`config.mk`:
```
export PLATFORM = ihp-sg13g2
export DESIGN_NAME = spatz_cache_demux
export DESIGN_NICKNAME = d
export VERILOG_FILES = /design/src/rtl/spatz_cache_pkg.sv /design/src/rtl/spatz_cache_demux_spill.sv /design/src/rtl/spatz_cache_demux.sv
export SDC_FILE = /design/constraint.sdc
export NUM_CORES = 1
export LEC_CHECK = 0
export BUFFER_PORTS_ARGS = -buffer_cell sg13g2_buf_2
export CAP_MARGIN = 10
export CORE_AREA = 22 22 85 88
export CTS_CLUSTER_SIZE = 5
export DETAILED_ROUTE_END_ITERATION = 10
export DIE_AREA = 0 0 107 110
export SYNTH_ARGS = -nofsm -noshare
export SYNTH_HDL_FRONTEND = slang
export SYNTH_SLANG_ARGS = --single-unit
```
`constraint.sdc`:
```
create_clock -name clk_i -period 3 [get_ports clk_i]
set_input_delay 0.15 -clock clk_i [delete_from_list [all_inputs] [get_ports clk_i]]
set_output_delay 0.15 -clock clk_i [all_outputs]
set_load 0.02 [all_outputs]
```
`src/rtl/spatz_cache_pkg.sv`:
```
// Shared types and limits for the Spatz cache response demux.
package spatz_cache_pkg;

    typedef logic cache_port_id_t;

    localparam int unsigned CacheDemuxMaxDepth = 16;

endpackage

```
`src/rtl/spatz_cache_demux_spill.sv`:
```
// Two-entry valid/ready spill register: one-cycle latency, full throughput,
// and ready_o depends only on local state.
module spatz_cache_demux_spill #(
    parameter type DATA_T = logic
) (
    input  logic  clk_i,
    input  logic  rst_ni,
    input  logic  valid_i,
    output logic  ready_o,
    input  DATA_T data_i,
    output logic  valid_o,
    input  logic  ready_i,
    output DATA_T data_o
);

    logic  a_full_q, b_full_q;
    DATA_T a_data_q, b_data_q;
    logic  a_fill, a_drain, b_fill, b_drain;

    // A is the input stage; B only fills when A must move on while downstream stalls.
    assign a_fill  = valid_i && ready_o;
    assign a_drain = a_full_q && !b_full_q;
    assign b_fill  = a_drain && !ready_i;
    assign b_drain = b_full_q && ready_i;

    always_ff @(posedge clk_i or negedge rst_ni) begin
        if (!rst_ni) begin
            a_full_q <= 1'b0;
            b_full_q <= 1'b0;
            a_data_q <= '0;
            b_data_q <= '0;
        end else begin
            if (a_fill) begin
                a_data_q <= data_i;
            end
            if (a_fill || a_drain) begin
                a_full_q <= a_fill;
            end
            if (b_fill) begin
                b_data_q <= a_data_q;
            end
            if (b_fill || b_drain) begin
                b_full_q <= b_fill;
            end
        end
    end

    assign ready_o = !a_full_q || !b_full_q;
    assign valid_o = a_full_q || b_full_q;
    assign data_o  = b_full_q ? b_data_q : a_data_q;

endmodule

```
`src/rtl/spatz_cache_demux.sv`:
```
// Response-side 1-to-2 router: records the winning port of each accepted request
// and steers in-order responses back to it. Define SPATZ_CACHE_DEMUX_SPILL_EN to
// register each output port through spatz_cache_demux_spill.
module spatz_cache_demux
    import spatz_cache_pkg::*;
#(
    parameter type         DATA_T = logic,
    parameter int unsigned Depth  = 4
) (
    input  logic        clk_i,
    input  logic        rst_ni,
    input  logic        req_valid_i,
    input  logic        req_ready_i,
    input  logic        req_port_i,
    output logic        req_full_o,
    input  DATA_T       rsp_data_i,
    input  logic        rsp_valid_i,
    output logic        rsp_ready_o,
    output DATA_T [1:0] oup_data_o,
    output logic [1:0]  oup_valid_o,
    input  logic [1:0]  oup_ready_i,
    output logic        err_o
);

    localparam int unsigned PtrW = $clog2(Depth);
    localparam int unsigned CntW = $clog2(Depth + 1);

    if (Depth > CacheDemuxMaxDepth) begin : gen_depth_max_chk
        $error("spatz_cache_demux: Depth exceeds CacheDemuxMaxDepth");
    end
    if (Depth < 2 || (Depth & (Depth - 1)) != 0) begin : gen_depth_pow2_chk
        $error("spatz_cache_demux: Depth must be a power of two and at least 2");
    end

    cache_port_id_t  order_q [Depth];
    logic [PtrW-1:0] wr_ptr_q, rd_ptr_q;
    logic [CntW-1:0] cnt_q;
    logic            err_q;

    cache_port_id_t  head;
    logic            empty, push, pop;

    assign empty      = (cnt_q == '0);
    assign head       = order_q[rd_ptr_q];
    assign req_full_o = (cnt_q == CntW'(Depth));
    assign push       = req_valid_i && req_ready_i && !req_full_o;
    assign pop        = rsp_valid_i && rsp_ready_o && !empty;
    assign err_o      = err_q;

    // A push never reaches the head in the same cycle, so a response arriving
    // on an empty queue is always spurious regardless of a concurrent push.
    always_ff @(posedge clk_i or negedge rst_ni) begin
        if (!rst_ni) begin
            order_q  <= '{default: '0};
            wr_ptr_q <= '0;
            rd_ptr_q <= '0;
            cnt_q    <= '0;
            err_q    <= 1'b0;
        end else begin
            if (push) begin
                order_q[wr_ptr_q] <= req_port_i;
                wr_ptr_q          <= wr_ptr_q + PtrW'(1);
            end
            if (pop) begin
                rd_ptr_q <= rd_ptr_q + PtrW'(1);
            end
            if (push && !pop) begin
                cnt_q <= cnt_q + CntW'(1);
            end else if (pop && !push) begin
                cnt_q <= cnt_q - CntW'(1);
            end
            if (rsp_valid_i && empty) begin
                err_q <= 1'b1;
            end
        end
    end

`ifdef SPATZ_CACHE_DEMUX_SPILL_EN
    logic [1:0] spill_valid, spill_ready;

    always_comb begin
        spill_valid = '0;
        if (!empty) begin
            spill_valid[head] = rsp_valid_i;
        end
    end

    // Spurious responses are still sunk immediately so the controller never stalls.
    assign rsp_ready_o = empty ? rsp_valid_i : spill_ready[head];

    for (genvar p = 0; p < 2; p++) begin : gen_spill
        spatz_cache_demux_spill #(
            .DATA_T (DATA_T)
        ) i_spill (
            .clk_i   (clk_i),
            .rst_ni  (rst_ni),
            .valid_i (spill_valid[p]),
            .ready_o (spill_ready[p]),
            .data_i  (rsp_data_i),
            .valid_o (oup_valid_o[p]),
            .ready_i (oup_ready_i[p]),
            .data_o  (oup_data_o[p])
        );
    end
`else
    always_comb begin
        oup_valid_o = '0;
        if (!empty) begin
            oup_valid_o[head] = rsp_valid_i;
        end
    end

    assign oup_data_o[0] = rsp_data_i;
    assign oup_data_o[1] = rsp_data_i;
    assign rsp_ready_o   = empty ? rsp_valid_i : oup_ready_i[head];
`endif

endmodule

```
==> flow_metrics.env <==
export IMPL_place_gp_congestion=0.480
export IMPL_die_area_um2=11800
export IMPL_cts_inserted_buffers=3
export IMPL_power_switching_uw=166
export IMPL_worstPathRequired_ps=2850
export IMPL_grt_antenna_before_repair=0
export IMPL_antennaDiodeCount=0
export IMPL_tapcell_inserted=0
export IMPL_first_global_vias=476
export IMPL_root_buffer="sg13g2_buf_2"
export IMPL_grt_util_all_layers=0.0238
export IMPL_hold_violations=0
export IMPL_placed_cell_area_um2=1240
export IMPL_critical_setup_path_class="flop to output pin"
export IMPL_synthesis_area_um2=1140
export IMPL_ys_ff_latch=12
export IMPL_crit_path_max_fanout=6
export IMPL_intPower_uw=445
export IMPL_place_worst_setup_slack_ps=1880
export IMPL_power_density_nw_per_um2=480
export IMPL_drc_violations=0
export IMPL_timing_worst_slew_pin_value_ps=220
export IMPL_sum_of_metal4_wire_segment_lengths_after_detailed_routing_um=15
export IMPL_timing_final_crit_share=0.427
export IMPL_design_final_nets=83
export IMPL_global_route_congestion_overflow_total=0
export IMPL_post_synth_mux_area_share=0.132
export IMPL_clock_skew_final_ps=2.63
export IMPL_ctsResizeCount=0
export IMPL_comb_power_share=0.313
export IMPL_top_level_ports=16
export IMPL_dieHeight_um=110
export IMPL_finalInstanceArea_um2=1270
export IMPL_final_min_clock_period_ps=1280
export IMPL_synthesized_area_fraction_occupied_by_and_or_nand_nor_cells=0.152
export IMPL_fin_ws_ps=1720
export IMPL_end_kind="output pin"
export IMPL_post_synth_num_cell_types=23
export IMPL_multiInputGateArea_um2=530
export IMPL_yosys_cell_count_top_type="sg13g2_dfrbpq_1"
export IMPL_cts_htree_levels=1
export IMPL_floorplan_initialDensity=0.283
export IMPL_share_clk_of_total_power=0.088
export IMPL_critPathLaunchType="flop"
export IMPL_drive_gt1_frac=0.264
export IMPL_grt_pass1_wl_um=2960
export IMPL_synth_top_cells_by_area="sg13g2_dfrbpq_1, sg13g2_mux2_1, sg13g2_xnor2_1, sg13g2_mux2_2, sg13g2_mux4_1"
export IMPL_layout_area_seq_um2=588
export IMPL_synth_ff_type="sg13g2_dfrbpq_1"
export IMPL_vias_per_cell=6.24
export IMPL_finish_cell_count_without_fillers=72
export IMPL_wl_per_cell_um=26.1
export IMPL_worstSkewPairLatency_ps=170
export IMPL_outcome="completed"
export IMPL_arrival_ps=1130
export IMPL_min_delay_path_class="input pin to async pin"
export IMPL_final_setup_viol_count=0
export IMPL_post_cts_repair_setup_buffers=0
export IMPL_totalWireLength_um=1880
export IMPL_timing_slew_headroom=0.912
export IMPL_total_number_of_vias=449
export IMPL_detailedRoute_firstPassIterationCount=4
export IMPL_final_setup_tns_ps=0
export IMPL_dominant_combinational_cell_family_by_area_after_synthesis="simple AND/OR/NAND/NOR gates"
export IMPL_grt_setup_unrepaired="false"
export IMPL_dpl_cell_count=69
export IMPL_fin_worst_hold_slack_ps=185
export IMPL_syn2layout_area_growth_pct=11.3
export IMPL_synthXorXnorAreaFrac=0.0762
export IMPL_n_fill_cell=267
export IMPL_achievable_frequency_mhz=781
export IMPL_p_leak_nw=179
export IMPL_final_max_slew_viol_count=0
export IMPL_post_synth_cell_area_avg_um2=19.7
export IMPL_post_synth_top_area_fraction=0.514
export IMPL_seq_power_share=0.598
export IMPL_grt_start_max_net_pins=9
export IMPL_netlist_top_cells_count="sg13g2_dfrbpq_1, sg13g2_xnor2_1, sg13g2_mux2_1, sg13g2_nor2_1"
export IMPL_totalPowerFinal_uw=611
export IMPL_metal3_wirelength_um=871
export IMPL_clock_buffer_depth=2
export IMPL_vdd_ir_drop_worst_mv=1.21
export IMPL_detail_route_antenna_nets=0
export IMPL_floorplan_die_width_um=107
export IMPL_core_um2=4040
export IMPL_route_layer_metal2_wl_um=993
export IMPL_buffer_ports_inserted=12
export IMPL_drtIter0Drc=21
export IMPL_max_cap_violations=0
export IMPL_synth_nets=67
export IMPL_utilization=0.315
export IMPL_path_clk_slew_ps=70
export IMPL_proportion_of_synthesized_chip_area_in_sequential_cells=0.514
export IMPL_synth_warnings=1
export IMPL_clock_sink_count=12
export IMPL_rows=17
export IMPL_ctsHoldBuffers=0
export IMPL_synth_largest_area_cell="sg13g2_dfrbpq_1"
export IMPL_place_hpwl_um=1490
export IMPL_cts_tree="done"
export IMPL_synth_compound_area_share=0.103
export IMPL_power_share_switching=0.272
export IMPL_fanout_violations=0
export IMPL_syn_instance_count=58
power by group through the flow:
| stage | combinational, mW | clock [mW] | sequential, mW |
|---|---|---|---|
| after floorplan | 0.152 | 0 | 0.354 |
| after global placement | 0.188 | 0 | 0.365 |
| after detailed placement | 0.191 | 0 | 0.370 |
| after CTS | 0.192 | 0.0537 | 0.366 |
| after global routing | 0.208 | 0.0598 | 0.373 |
| final | 0.191 | 0.0540 | 0.366 |
registers in the layout, summed over array words and instances (netlist names):
register / flops
err_o: 1
rd_ptr_q: 2
cnt_q: 3
wr_ptr_q: 2
order_q: 4
cells in the final DEF, fill, tap and decap left out, drive strengths merged, types with 3 or more instances in the layout:
master and n:
buf 16, dfrbpq 12, mux2 6, xnor2 5, nor2 4, a21oi 4, nand2 3, a21o 3
layout make-up:
type	count	area share
sequential	12	0.462
multi-input combinational	42	0.417
clock buffer	3	0.0214
timing repair buffer	13	0.0913
inverter	2	0.00856
final timing paths:
check / from / endpoint / slack, ps / cells past startpoint
max in group asynchronous: rst_ni / rd_ptr_q[1] / 2530 / 2
worst min-delay path: rst_ni / cnt_q[2] / 180 / 1
worst max register to register: rd_ptr_q[0] / rd_ptr_q[1] / 1850 / 5
worst max-delay path: rd_ptr_q[0] / rsp_ready_o / 1720 / 4
min in group clk_i: req_port_i / order_q[1] / 190 / 2
worst min register to register: err_o / err_o / 300 / 1
routing by layer:
layer	track usage	vias up	share of wire
Metal5	0	-	0
Metal4	0.000408	0	0.0080
Metal3	0.0366	5	0.46
Metal2	0.0609	203	0.53
Metal1	-	241	-
kinds of logic (layout without fill, tap and decap cells):
group	after synthesis	count (layout)
compound gates	10	10
xor+xnor	6	6
buf+inv	4	18
flops	12	12
mux	7	7
simple gates	19	19
critical path, stage by stage (launching register included):
cell and delay [ps]:
sg13g2_dfrbpq_1 240, sg13g2_mux4_1 270, sg13g2_mux2_2 200, sg13g2_mux2_2 150, sg13g2_buf_2 100
Note: power is estimated with default switching activity, not from simulation.
